## config.mk

```make
export PLATFORM = asap7
export DESIGN_NAME = mem_arbiter
export DESIGN_NICKNAME = d
export VERILOG_FILES = /design/src/rtl/mem_arbiter.sv
export SDC_FILE = /design/constraint.sdc
export NUM_CORES = 1
export LEC_CHECK = 0
export ABC_AREA = 1
export ABC_CLOCK_PERIOD_IN_PS = 373
export BUFFER_PORTS_ARGS = -buffer_cell BUFx2_ASAP7_75t_R
export CAP_MARGIN = 25
export CORE_MARGIN = 3
export CORE_UTILIZATION = 54
export CORNER = TC
export CTS_BUF_LIST = BUFx2_ASAP7_75t_R
export DETAILED_ROUTE_END_ITERATION = 8
export PLACE_DENSITY_LB_ADDON = 0.08
export SLEW_MARGIN = 20
export SYNTH_ARGS = -nofsm -noshare
export SYNTH_HDL_FRONTEND = slang
export SYNTH_SLANG_ARGS = --single-unit
```

## constraint.sdc

```tcl
# times in ps, capacitances in fF
create_clock -name clk -period 373 [get_ports clk]
set_input_delay 18.65 -clock clk [delete_from_list [all_inputs] [get_ports clk]]
set_output_delay 18.65 -clock clk [all_outputs]
set_load 0.5 [all_outputs]
```

## src/rtl/mem_arbiter.sv

```systemverilog
// rtl/mem_arbiter.sv - shares one memory bus between fetch and data ports, data first, with a watchdog
module mem_arbiter #(
  parameter int unsigned TIMEOUT = 255
) (
  input  logic        clk,
  input  logic        rst,
  input  logic        if_ce_i,
  input  logic [31:0] if_addr_i,
  output logic [31:0] if_data_o,
  input  logic        dm_ce_i,
  input  logic        dm_we_i,
  input  logic [3:0]  dm_sel_i,
  input  logic [31:0] dm_addr_i,
  input  logic [31:0] dm_data_i,
  output logic [31:0] dm_data_o,
  output logic        stall_req_o,
  output logic        bus_req_o,
  output logic        bus_we_o,
  output logic [3:0]  bus_sel_o,
  output logic [31:0] bus_addr_o,
  output logic [31:0] bus_wdata_o,
  input  logic [31:0] bus_rdata_i,
  input  logic        bus_ack_i,
  output logic        bus_err_o
);

  typedef enum logic [1:0] {
    ST_IDLE = 2'd0,
    ST_DBUS = 2'd1,
    ST_IBUS = 2'd2
  } state_t;

  localparam logic [15:0] LP_TIMEOUT = 16'(TIMEOUT);

  state_t      r_state;
  state_t      w_next_state;
  logic        r_dm_done;
  logic        r_if_done;
  logic [15:0] r_wdog;
  logic        r_bus_req;
  logic        r_bus_we;
  logic [3:0]  r_bus_sel;
  logic [31:0] r_bus_addr;
  logic [31:0] r_bus_wdata;
  logic        r_bus_err;
  logic [31:0] r_dm_data;
  logic [31:0] r_if_data;

  logic w_dm_pend;
  logic w_if_pend;
  logic w_stall;
  logic w_grant_d;
  logic w_grant_i;
  logic w_ack;
  logic w_abort;
  logic w_end_d;
  logic w_end_i;

  assign w_dm_pend = dm_ce_i & ~r_dm_done;
  assign w_if_pend = if_ce_i & ~r_if_done;
  // Stall is held low while in reset so the pipeline is not frozen by a stale request.
  assign w_stall   = rst & (w_dm_pend | w_if_pend);

  assign w_end_d = (w_ack | w_abort) & (r_state == ST_DBUS);
  assign w_end_i = (w_ack | w_abort) & (r_state == ST_IBUS);

  // State register.
  always_ff @(posedge clk or negedge rst) begin
    if (!rst) r_state <= ST_IDLE;
    else      r_state <= w_next_state;
  end

  // Next-state decode: data wins arbitration; an ack beats a simultaneous timeout.
  always_comb begin
    w_next_state = r_state;
    w_grant_d    = 1'b0;
    w_grant_i    = 1'b0;
    w_ack        = 1'b0;
    w_abort      = 1'b0;
    case (r_state)
      ST_IDLE: begin
        if (w_dm_pend) begin
          w_grant_d    = 1'b1;
          w_next_state = ST_DBUS;
        end else if (w_if_pend) begin
          w_grant_i    = 1'b1;
          w_next_state = ST_IBUS;
        end
      end
      ST_DBUS, ST_IBUS: begin
        if (bus_ack_i) begin
          w_ack        = 1'b1;
          w_next_state = ST_IDLE;
        end else if (r_wdog == LP_TIMEOUT) begin
          w_abort      = 1'b1;
          w_next_state = ST_IDLE;
        end
      end
      default: w_next_state = ST_IDLE;
    endcase
  end

  // Bus request and qualifiers: latched on grant, held until the transaction ends.
  always_ff @(posedge clk or negedge rst) begin
    if (!rst) begin
      r_bus_req   <= 1'b0;
      r_bus_we    <= 1'b0;
      r_bus_sel   <= 4'b0000;
      r_bus_addr  <= 32'h0;
      r_bus_wdata <= 32'h0;
    end else begin
      if (w_grant_d) begin
        r_bus_req   <= 1'b1;
        r_bus_we    <= dm_we_i;
        r_bus_sel   <= dm_sel_i;
        r_bus_addr  <= dm_addr_i;
        r_bus_wdata <= dm_data_i;
      end else if (w_grant_i) begin
        r_bus_req   <= 1'b1;
        r_bus_we    <= 1'b0;
        r_bus_sel   <= 4'b1111;
        r_bus_addr  <= if_addr_i;
      end else if (w_ack || w_abort) begin
        r_bus_req   <= 1'b0;
      end
    end
  end

  // Done flags: cleared when the pipeline advances, set when a transaction ends (set wins).
  always_ff @(posedge clk or negedge rst) begin
    if (!rst) begin
      r_dm_done <= 1'b0;
      r_if_done <= 1'b0;
    end else begin
      if (!w_stall) begin
        r_dm_done <= 1'b0;
        r_if_done <= 1'b0;
      end
      if (w_end_d) r_dm_done <= 1'b1;
      if (w_end_i) r_if_done <= 1'b1;
    end
  end

  // Watchdog: restarts on every grant, counts cycles spent waiting for an ack.
  always_ff @(posedge clk or negedge rst) begin
    if (!rst) begin
      r_wdog <= 16'h0;
    end else if (w_grant_d || w_grant_i) begin
      r_wdog <= 16'h0;
    end else if ((r_state != ST_IDLE) && !w_ack && !w_abort) begin
      r_wdog <= r_wdog + 16'h1;
    end
  end

  // Read data capture; an aborted read returns zero, writes leave the data output alone.
  always_ff @(posedge clk or negedge rst) begin
    if (!rst) begin
      r_dm_data <= 32'h0;
      r_if_data <= 32'h0;
    end else begin
      if (w_end_d && !r_bus_we) r_dm_data <= w_ack ? bus_rdata_i : 32'h0;
      if (w_end_i)              r_if_data <= w_ack ? bus_rdata_i : 32'h0;
    end
  end

  // Error pulse, one cycle after an abort.
  always_ff @(posedge clk or negedge rst) begin
    if (!rst) r_bus_err <= 1'b0;
    else      r_bus_err <= w_abort;
  end

  assign stall_req_o = w_stall;
  assign bus_req_o   = r_bus_req;
  assign bus_we_o    = r_bus_we;
  assign bus_sel_o   = r_bus_sel;
  assign bus_addr_o  = r_bus_addr;
  assign bus_wdata_o = r_bus_wdata;
  assign bus_err_o   = r_bus_err;
  assign dm_data_o   = r_dm_data;
  assign if_data_o   = r_if_data;

endmodule
```

## Yosys cells after proc, flatten, opt, wreduce, memory -nomap -nowiden

Index checks and enable logic that the tools add are counted.

| cells by class | value |
|---|---|
| $add $sub $neg | 1 |
| equality and inequality tests | 7 |
| muxes and demuxes | 30 |
| bitwise logic cells | 9 |
| reductions and logical operators | 15 |

Operator list:

| kind | number |
|---|---|
| $mux W32 | 3 |
| $mux W16 | 2 |
| $mux W1 | 18 |
| $add A16 B1 Y16 const B | 1 |
| $eq A16 B8 Y1 const B | 1 |
| $mux W2 | 4 |
| $mux W4 | 2 |
| $ne A3 B3 Y1 const B | 2 |
| $reduce_bool A2 Y1 | 3 |
| $and A1 B1 Y1 | 5 |
| $ne A2 B1 Y1 const B | 2 |
| $pmux W2 S2 | 1 |
| $logic_and A1 B1 Y1 | 3 |
| $logic_not A1 Y1 | 3 |
| $reduce_bool A3 Y1 | 1 |
| $eq A2 B1 Y1 const B | 1 |
| $eq A2 B2 Y1 const B | 1 |
| $logic_not A2 Y1 | 1 |
| $logic_or A1 B1 Y1 | 2 |
| $not A1 Y1 | 2 |
| $or A1 B1 Y1 | 2 |
| $reduce_and A2 Y1 | 1 |
| $reduce_or A2 Y1 | 1 |

| word-level totals | value |
|---|---|
| bits in registers | 155 |
| bits of input ports | 138 |
| output and inout bits | 136 |
| logic and storage cells | 74 |

## Depth between registers and ports, before layout

Gate-level depths: netlist (run 1).

| logic depth | value |
|---|---|
| depth after elaboration | 8 |
| depth in mapped cells | 9 |
| gate-level depth less buffers | 8 |

## Worst setup path after synthesis (run 1)

OpenSTA, ideal clock, no wires.

| path | value |
|---|---|
| kind | flip-flop to flip-flop |
| start | register r_wdog[0] |
| end | register r_if_data[10] (netlist: if_data_o[10]) |
| library setup time | 26.9 ps |
| data arrival time | 297.3 ps |
| required time | 346.1 ps |
| setup slack | 48.7 ps |
| cell stages (with the launch flop) | 10 |
| cells stage by stage | DFFASRHQNx1 -> NOR2x2 -> NAND2x2 -> NOR2x2 -> INVx2 -> NOR2x1 -> OAI21x1 -> NOR2x2 -> BUFx6f -> OAI21x1 |

| on the way | value |
|---|---|
| cells in the longest elaborated chain, start to end | 6 |

Ends and longest elaborated chain:

| element | RTL line | RTL |
|---|---|---|
| start, declared | 39 | `logic [15:0] r_wdog;` |
| start signal, assigned | 151 | `r_wdog <= r_wdog + 16'h1;` |
| $eq A16 B8 Y1 | 94 | `end else if (r_wdog == LP_TIMEOUT) begin` |
| $mux W1 | 94 |  |
| $mux W1 | 91 | `if (bus_ack_i) begin` |
| $mux W1 | 80 | `case (r_state)` |
| $or A1 B1 Y1 | 65 | `assign w_end_i = (w_ack \| w_abort) & (r_state == ST_IBUS);` |
| $and A1 B1 Y1 | 65 |  |
| end signal, assigned | 162 | `if (w_end_i) r_if_data <= w_ack ? bus_rdata_i : 32'h0;` |
| end, declared | 47 | `logic [31:0] r_if_data;` |

No other way between the ends.
A chain may end at the register's enable or synchronous reset.

## Worst setup path after layout (run 1)

| path | value |
|---|---|
| start | register r_wdog[1] |
| end | register r_if_data[9] (netlist: if_data_o[9]) |

Same word-level chain as after synthesis.

==> run metrics, run 1 <==
status=completed; most common cell after layout, fill and taps aside=BUFx2; RR Startpoint=r_wdog[1]$_DFFE_PN0P_; Peak VDD IR=5190 uV; Residual DRC=0; critical path's slowest cell=DFFASRHQNx1; Critical Path Start Type=flip-flop; Yosys top cell area share=0.502; Hold WC Path Type=in2reg; R2R Path End=if_data_o[9]$_DFFE_PN0P_; Max Root-Sink Buffers=2; Final setup viols=0; largest fanout on the critical path=11; Via density=6.45; Worst-path clk slew=46 ps; fin crit share=0.961; Mapped Cells=862; Via Count=11900; dpl cells=1367; final net count=1869; Power Total=2500 uW; RSZ-0062 raised after global routing=no; grt ovf=0; Synth Flop Type=DFFASRHQNx1; # rows=53; Clock Latency Late Sink=88 ps; sequential-to-total area share from yosys stat=0.502; PnR worst setup slack=14.5 ps; FMAX=2790 MHz; commonest non-fill, non-tap cells in the layout=741 x BUFx2, 227 x INVx1, 155 x DFFASRHQNx1, 155 x TIEHIx1, 105 x OAI21x1; CP max stage delay=85 ps; initial core utilization=0.556; clock sink total=155; Hold Path Depth=6; Detailed Place HPWL=2560 um; I/O Pins=274; Critical Path RT=440 ps; R2R depth=9; Pins Over Slew Limit=0; Diodes inserted=0; Syn Std Cell Area=117 um2; CP Cell Sequence=NOR2x2 -> NAND2x2 -> NOR2x2 -> INVx2 -> NOR2x1 -> OAI21x1 -> NOR2x2 -> BUFx6f -> OAI21x1; Die X=20.7 um; CP arrival=426 ps; async set-reset flop share out of synthesis=1.00; CTS buffer count=17; Post-Route WL=4270 um; Top cell by count, worst path=NOR2x2; final cell count without fillers=1850; global-route wire length before repair=5630 um; CTS resizes=0; All-Layer GR Usage=0.103; number of synthesized register bits=155; CP Capture Type=flip-flop; die height=20.7 um; layout cell share with drive strength beyond 1=0.481; Detail Route Antenna Nets=0; CTS tree=done; Yosys top cell by area=DFFASRHQNx1; I/O Buffers=273; pin count of the biggest net entering global routing=79; top cells by area, synth=DFFASRHQNx1 50%, OAI21x1 10%, INVx1 8.5%; hold worst-path end=bus_wdata_o[2]$_DFFE_PN0P_; cts hold-fix bufs=282; CTS H-Tree Depth=4; DR WL/cell=2.31 um; TritonRoute pass-1 iters=4; Hold Startpoint=dm_data_i[2]; RePlAce Congestion=0.553; minimum clock period=359 ps; maxcap violations=0; Root Driver=BUFx2; PwrDens=13800 nW/um2; area grow syn2layout=54.4%; DRT iter0 DRCs=281; Synthesis Warnings=1; die area=429 um2; Sum Neg Setup Slack=0 ps; core footprint=210 um2; Hold Vio Cnt, Final=0; Least-Margin Pin Slew=228 ps; Critical Setup Path Class=reg2reg; clk_skew=9.36 ps; P_leak=0.132 uW; vias in the first global route=10200; max_slew headroom=0.288; pre-CTS setup slack=24.2 ps; setup bufs post-CTS=0; r2r setup slk=14 ps; distinct cell type count after synthesis=27; Post-Syn Area per Cell=0.136 um2; fin util=0.859
stage by stage:
step / area [um2] / hold WS (ps)
after floorplan: 124 / -2.51
after global placement: 145 / 46.7
after detailed placement: 145 / 46.2
after CTS: 168 / -43.0
after global routing: 181 / -1.09
final: 181 / 4.04
how the worst max path moves through the flow:
stage / end / from / slack, ps
floorplan: if_data_o[10]$_DFFE_PN0P_ / r_wdog[0]$_DFFE_PN0P_ / 49
global placement: if_data_o[20]$_DFFE_PN0P_ / r_wdog[1]$_DFFE_PN0P_ / 31
detailed placement: if_data_o[12]$_DFFE_PN0P_ / r_wdog[1]$_DFFE_PN0P_ / 24
CTS: if_data_o[10]$_DFFE_PN0P_ / r_wdog[1]$_DFFE_PN0P_ / 21
global route: if_data_o[9]$_DFFE_PN0P_ / r_wdog[1]$_DFFE_PN0P_ / 0.3
finish: if_data_o[9]$_DFFE_PN0P_ / r_wdog[1]$_DFFE_PN0P_ / 14
per-layer routing:
metal	vias up	track usage	routed length [um]
M2	6154	0.194	1130
M6	8	0	1
M3	1190	0.202	2110
M4	238	0.0565	696
M5	12	0.0570	330
M1	4326	-	-
M7	-	0	0
synth_stat cells, types with 9 or more instances:
cell type / n
DFFASRHQNx1: 155
NAND2x1: 27
AO21x1: 74
AND2x2: 9
NOR2x1: 21
OAI21x1: 105
OA21x2: 32
BUFx2: 45
OR4x1: 32
AO22x1: 33
AND3x1: 64
INVx1: 228
power breakdown:
| group | switching, uW | leakage, uW | internal (uW) | total (uW) |
|---|---|---|---|---|
| logic | 707 | 0.103 | 663 | 1370 |
| clock network | 194 | 0.00260 | 67.4 | 262 |
| registers | 122 | 0.0257 | 746 | 868 |
| total | 1020 | 0.132 | 1480 | 2500 |
sequential cells by signal (all words and copies together), names as in the netlist, 2 cells and up:
| name | cells |
|---|---|
| if_data_o | 32 |
| dm_data_o | 32 |
| r_state | 2 |
| bus_addr_o | 32 |
| bus_wdata_o | 32 |
| bus_sel_o | 4 |
| r_wdog | 16 |
worst max-delay path: cells and delay by family (launching register included):
family                 cells  cell delay, ps
and+or+nand+nor            5             139
AOI/OAI and AO/OA          2              60
DFF                        1              85
buffers and inverters      2              46
area by class of cell:
class | instances | area [um2]
Sequential cell | 155 | 58.8
Timing Repair Buffer | 749 | 55.2
Fill cell | 832 | 29.7
Multi-Input combinational cell | 423 | 43.9
Tie cell | 155 | 6.78
Clock inverter | 14 | 1.40
Clock buffer | 18 | 1.31
Inverter | 230 | 10.1
Tap cell | 106 | 3.09
logic make-up after synthesis:
logic type                count (synthesis)  synth area share
buffers and inverters                   283             0.122
and+or+nand+nor                         165             0.133
AOI/OAI and AO/OA                       254             0.236
xor gates and xnor gates                  4           0.00548
other                                     1          0.000374
DFF                                     155             0.502
Power figures use the tool's default switching activity.
==> run 2, diff against run 1 <==
--- a/config.mk
+++ b/config.mk
@@ -14,6 +14,7 @@
 export CORNER = TC
 export CTS_BUF_LIST = BUFx2_ASAP7_75t_R
 export DETAILED_ROUTE_END_ITERATION = 8
+export GPL_TIMING_DRIVEN = 1
 export PLACE_DENSITY_LB_ADDON = 0.08
 export SLEW_MARGIN = 20
 export SYNTH_ARGS = -nofsm -noshare
==> constraint.sdc (replaced) <==
# times in ps, capacitances in fF
create_clock -name clk -period 373 [get_ports clk]
set_input_delay 0 -clock clk [delete_from_list [all_inputs] [get_ports clk]]
set_output_delay 0 -clock clk [all_outputs]
set_load 0.5 [all_outputs]
==> run metrics, run 2 (synthesis results as in run 1) <==
Diodes inserted=0 (unchanged); Hold WC Path Type=in2reg; Critical Path RT=449 ps (+9 ps); Residual DRC=0 (unchanged); I/O Buffers=273 (unchanged); CTS buffer count=17 (unchanged); DR WL/cell=2.60 um (+12%); All-Layer GR Usage=0.106 (+0.00333); P_leak=0.146 uW (+11%); commonest non-fill, non-tap cells in the layout=907 x BUFx2, 227 x INVx1, 155 x DFFASRHQNx1, 155 x TIEHIx1, 105 x OAI21x1; pin count of the biggest net entering global routing=128 (+62%); die area=429 um2 (unchanged); Critical Setup Path Class=reg2reg; largest fanout on the critical path=32 (+21); final net count=2033 (+8.8%); Worst-path clk slew=47 ps (about the same); fin crit share=1.01 (+0.0459); CP Cell Sequence=INVx1 -> NAND2x1 -> NAND2x1 -> AND2x2 -> BUFx4 -> AND3x1 -> BUFx2 -> INVx1 -> BUFx2 -> OAI21x1 -> BUFx2; Power Total=2770 uW (+11%); Detail Route Antenna Nets=0 (unchanged); Hold Vio Cnt, Final=18 (+18); core footprint=210 um2 (unchanged); # rows=53 (unchanged); Peak VDD IR=8510 uV (+64%); grt ovf=0 (unchanged); clock sink total=155 (unchanged); DRT iter0 DRCs=474 (+69%); Die X=20.7 um (unchanged); die height=20.7 um (unchanged); status=finished, violations left; pre-CTS setup slack=23.7 ps (-0.467 ps); global-route wire length before repair=5790 um (+3.0%); area grow syn2layout=65.1%; Clock Latency Late Sink=95 ps (+7 ps); initial core utilization=0.556 (unchanged); Via density=6.76 (+4.9%); Top cell by count, worst path=BUFx2; fin util=0.919 (+0.0599); hold slack final=-41.8 ps (-45.8 ps); CP Capture Type=flip-flop; Max Root-Sink Buffers=2 (unchanged); maxcap violations=0 (unchanged); Least-Margin Pin Slew=268 ps (+39.6 ps); WP buf/inv=6 (+4); Sum Neg Setup Slack=-2.64 ps (-2.64 ps); vias in the first global route=10100 (-0.51%); PnR worst setup slack=-2.64 ps (-17.1 ps); layout cell share with drive strength beyond 1=0.526 (+0.0446); Via Count=13600 (+14%); PwrDens=14300 nW/um2 (+3.6%); minimum clock period=376 ps (+17.1 ps); Root Driver=BUFx2; critical path's slowest cell=DFFASRHQNx1; FMAX=2660 MHz (-4.6%); Pins Over Slew Limit=0 (unchanged); max_slew headroom=0.164 (-0.124); I/O Pins=274 (unchanged); RePlAce Congestion=0.554 (+0.27%); Critical Path Start Type=flip-flop; CP arrival=452 ps (+26 ps); Worst path top cell family by delay=buffers and inverters; TritonRoute pass-1 iters=5 (+1); Detailed Place HPWL=2520 um (-1.3%); Filler Cells Inserted=566 (-32%); clk_skew=13.3 ps (+3.89 ps); Final setup viols=1 (+1); most common cell after layout, fill and taps aside=BUFx2; CTS H-Tree Depth=4 (unchanged); CTS tree=done; failing checks=negative hold slack, negative setup slack; CP max stage delay=75 ps (-10 ps); Post-Route WL=5230 um (+22%)
==> run 2: layout make-up <==
type / instances / area, um2 / area share
Sequential cell: 155 / 58.8 / 0.304
Tap cell: 106 / 3.09 / 0.0160
Timing Repair Buffer: 913 / 67.2 / 0.348
Tie cell: 155 / 6.78 / 0.0351
Clock buffer: 17 / 1.24 / 0.00642
Inverter: 230 / 10.1 / 0.0523
Multi-Input combinational cell: 423 / 43.9 / 0.227
Clock inverter: 15 / 2.08 / 0.0108
==> run 2: final timing paths <==
path / startpoint / end / slack, ps / depth (start not counted)
max in group asynchronous: rst / bus_wdata_o[6]$_DFFE_PN0P_ / 269 / 6
worst min-delay path: dm_addr_i[15] / bus_addr_o[15]$_DFFE_PN0P_ / -42 / 4
worst max register to register: r_state[1]$_DFFE_PN0P_ / if_data_o[4]$_DFFE_PN0P_ / -3 / 11
worst max-delay path: r_state[1]$_DFFE_PN0P_ / if_data_o[4]$_DFFE_PN0P_ / -3 / 11
min in group asynchronous: rst / bus_addr_o[20]$_DFFE_PN0P_ / 2 / 6
worst min register to register: dm_data_o[23]$_DFFE_PN0P_ / dm_data_o[23]$_DFFE_PN0P_ / 54 / 1
==> run 2: where the power goes <==
group	internal, uW	total (uW)	leakage, uW	switching, uW
Sequential	747	880	0.0257	134
Combinational	803	1610	0.117	807
Clock	70.0	281	0.00291	211
==> run 2: worst register-to-register path, delay by kind of cell (launching register included) <==
family | cells | stage delay (ps)
flip-flops | 1 | 75
AO/OA/AOI/OAI | 1 | 9
AND/OR/NAND/NOR | 4 | 131
buffers and inverters | 6 | 146
==> run 2: routing by layer <==
metal | share of wire | wire (um) | GRT usage | vias to the layer above
M3 | 0.51 | 2650 | 0.206 | 1793
M4 | 0.18 | 919 | 0.0601 | 282
M7 | 0 | 0 | 0 | -
M1 | - | - | - | 4654
M6 | 0 | 0 | 0 | 4
M5 | 0.078 | 406 | 0.0572 | 4
M2 | 0.24 | 1250 | 0.203 | 6886
==> run 2: what timing repair did <==
item | 4_1_cts | 5_1_grt
hold buffers | 281 | 337
resized for setup | 0 | 1
endpoints found under the hold margin | 310 | 118
setup buffers | 0 | 1
setup endpoints to repair | 0 | 20
==> run 2: through the flow <==
stage | hold WS [ps] | std cells | instance area (um2)
after floorplan | -21.2 | 1016 | 124
after global placement | 17.1 | 1363 | 145
after detailed placement | 17.2 | 1363 | 145
after CTS | -67.1 | 1676 | 168
after global routing | -49.7 | 2014 | 193
final | -41.8 | 2014 | 193
==> run 3, diff against run 2 <==
--- a/config.mk
+++ b/config.mk
@@ -10,7 +10,7 @@
 export BUFFER_PORTS_ARGS = -buffer_cell BUFx2_ASAP7_75t_R
 export CAP_MARGIN = 25
 export CORE_MARGIN = 3
-export CORE_UTILIZATION = 54
+export CORE_UTILIZATION = 40
 export CORNER = TC
 export CTS_BUF_LIST = BUFx2_ASAP7_75t_R
 export DETAILED_ROUTE_END_ITERATION = 8
==> run metrics, run 3 (synthesis results as in run 1) <==
Root Driver=BUFx2; Critical Setup Path Class=reg2reg; P_leak=0.146 uW (-0.30%); CP Cell Sequence=NOR2x2 -> NAND2x2 -> NOR2x2 -> INVx2 -> NOR2x1 -> OAI21x1 -> NOR2x2 -> BUFx3 -> OAI21x1 -> BUFx2; # rows=62 (+17%); Critical Path Start Type=flip-flop; vias in the first global route=9701 (-4.0%); sequential power share=0.324 (+0.006); hold slack final=-35.5 ps (+6.25 ps); Detail Route Antenna Nets=0 (unchanged); pin count of the biggest net entering global routing=93 (-27%); RePlAce Congestion=0.543 (-2.1%); CTS tree=done; Sum Neg Setup Slack=0 ps (+2.64 ps); Via density=5.92 (-13%); WP buf/inv=3 (-3); failing checks=negative hold slack; Clock Latency Late Sink=88 ps (-6 ps); Final setup viols=0 (-1); minimum clock period=357 ps (-18.2 ps); Max Root-Sink Buffers=2 (unchanged); Via Count=12100 (-11%); global-route wire length before repair=5590 um (-3.6%); status=finished, violations left; die area=534 um2 (+24%); Peak VDD IR=5330 uV (-37%); Hold Vio Cnt, Final=13 (-5); switching power=1030 uW (-10%); cts hold-fix bufs=286 (+1.8%); commonest non-fill, non-tap cells in the layout=918 x BUFx2, 227 x INVx1, 155 x DFFASRHQNx1, 155 x TIEHIx1, 105 x OAI21x1; most common cell after layout, fill and taps aside=BUFx2; CTS H-Tree Depth=4 (unchanged); CTS buffer count=17 (unchanged); clk_skew=10.6 ps (-2.61 ps); area grow syn2layout=65.2% (about the same); Diodes inserted=0 (unchanged); Clock Power Share=0.093 (-0.008); Residual DRC=0 (unchanged); FMAX=2800 MHz (+5.1%); Detailed Place HPWL=2700 um (+6.9%); layout cell share with drive strength beyond 1=0.527 (+0.00149); max_slew headroom=0.187 (+0.0234); Critical Path RT=444 ps (-5 ps); die height=23.1 um (+11%); final net count=2040 (+0.34%); CP Capture Type=flip-flop; DRT iter0 DRCs=194 (-59%); PwrDens=13800 nW/um2 (-3.9%); Top cell by count, worst path=NOR2x2; initial core utilization=0.409 (-0.147); I/O Buffers=273 (unchanged); Power Total=2670 uW (-3.8%); All-Layer GR Usage=0.0837 (-0.0227); I/O Pins=274 (unchanged); grt ovf=0 (unchanged); clock sink total=155 (unchanged); maxcap violations=0 (unchanged); RSZ-0062 raised after global routing=no; CP max stage delay=88 ps (+14 ps); core footprint=286 um2 (+36%); TritonRoute pass-1 iters=4 (-1); Pins Over Slew Limit=0 (unchanged); Worst path top cell family by delay=simple AND/OR/NAND/NOR gates; CTS resizes=0 (unchanged); Die X=23.1 um (+11%); critical path's slowest cell=DFFASRHQNx1; setup bufs post-CTS=0 (unchanged); Least-Margin Pin Slew=260 ps (-7.49 ps); sw frac=0.387 (-0.0281); Post-Route WL=4180 um (-20%); combinational share of power=0.583 (+0.002); Int Power=1630 uW (+0.80%); largest fanout on the critical path=11 (-66%); DR WL/cell=2.05 um (-21%); Hold WC Path Type=in2reg; Worst-path clk slew=46 ps (-2 ps); CP arrival=429 ps (-23 ps); fin crit share=0.958 (-0.0487)
-- run 3: cell count changes in the layout (fill, tap and decap cells not counted) --
cell          delta
INVx6            -3
INVx2            +2
CKINVDCx6p67     -2
INVx4            +3
BUFx10           -1
BUFx4            -1
INVx5            -2
BUFx2           +11
BUFx6f           +1
INVx3            -1
BUFx3            -1
-- run 3: metal layers --
layer	vias to the layer above	wire length (um)	GRT usage	share of wire
M1	4667	-	-	-
M4	209	424	0.0344	0.10
M7	-	0	0	0
M3	817	2090	0.163	0.50
M6	0	0	0	0
M2	6367	1290	0.159	0.31
M5	2	370	0.0559	0.089
-- run 3: path summary, 6_finish.rpt --
check,endpoint,depth (start not counted),slack [ps],from
max in group asynchronous,bus_addr_o[1]$_DFFE_PN0P_,6,283,rst
min reg2reg,dm_data_o[21]$_DFFE_PN0P_,1,54,dm_data_o[21]$_DFFE_PN0P_
max,if_data_o[5]$_DFFE_PN0P_,10,16,r_wdog[0]$_DFFE_PN0P_
min in group asynchronous,dm_data_o[30]$_DFFE_PN0P_,6,16,rst
min,bus_addr_o[27]$_DFFE_PN0P_,4,-36,dm_addr_i[27]
max reg2reg,if_data_o[5]$_DFFE_PN0P_,10,16,r_wdog[0]$_DFFE_PN0P_
-- run 3: power by group through the flow --
stage          Sequential (uW)  Combinational, uW  Clock [uW]
6_report                   864               1550         247
5_1_grt                    875               1640         265
4_1_cts                    861               1310         251
3_3_place_gp               877               1130           0
2_1_floorplan              862                766           0
3_5_place_dp               879               1130           0
-- run 3: worst reg2reg max path: cells and delay by family (launching register included) --
family	cells	stage delay, ps
compound gates	2	46
buf+inv	3	74
flops	1	88
simple gates	5	131
-- run 3: area by class of cell --
type	instances	area, um2
multi-input cells	423	43.9
well taps	124	3.62
repair buffers	920	67.6
tie cells	155	6.78
clock inverters	12	1.14
clock buffers	19	1.39
fillers	1506	92.4
flip-flops and latches	155	58.8
inverters	230	10.1
-- run 3: per-stage QoR --
step	cells	util	setup WS (ps)	cell area, um2	hold WS (ps)
after floorplan	1016	-	48.7	124	-21.2
after global placement	1380	0.508	41.3	145	24.8
after detailed placement	1380	0.508	36.7	145	24.7
after CTS	1697	0.590	20.0	168	-65.9
after global routing	2038	0.677	3.34	193	-46.0
final	2038	0.677	15.5	193	-35.5
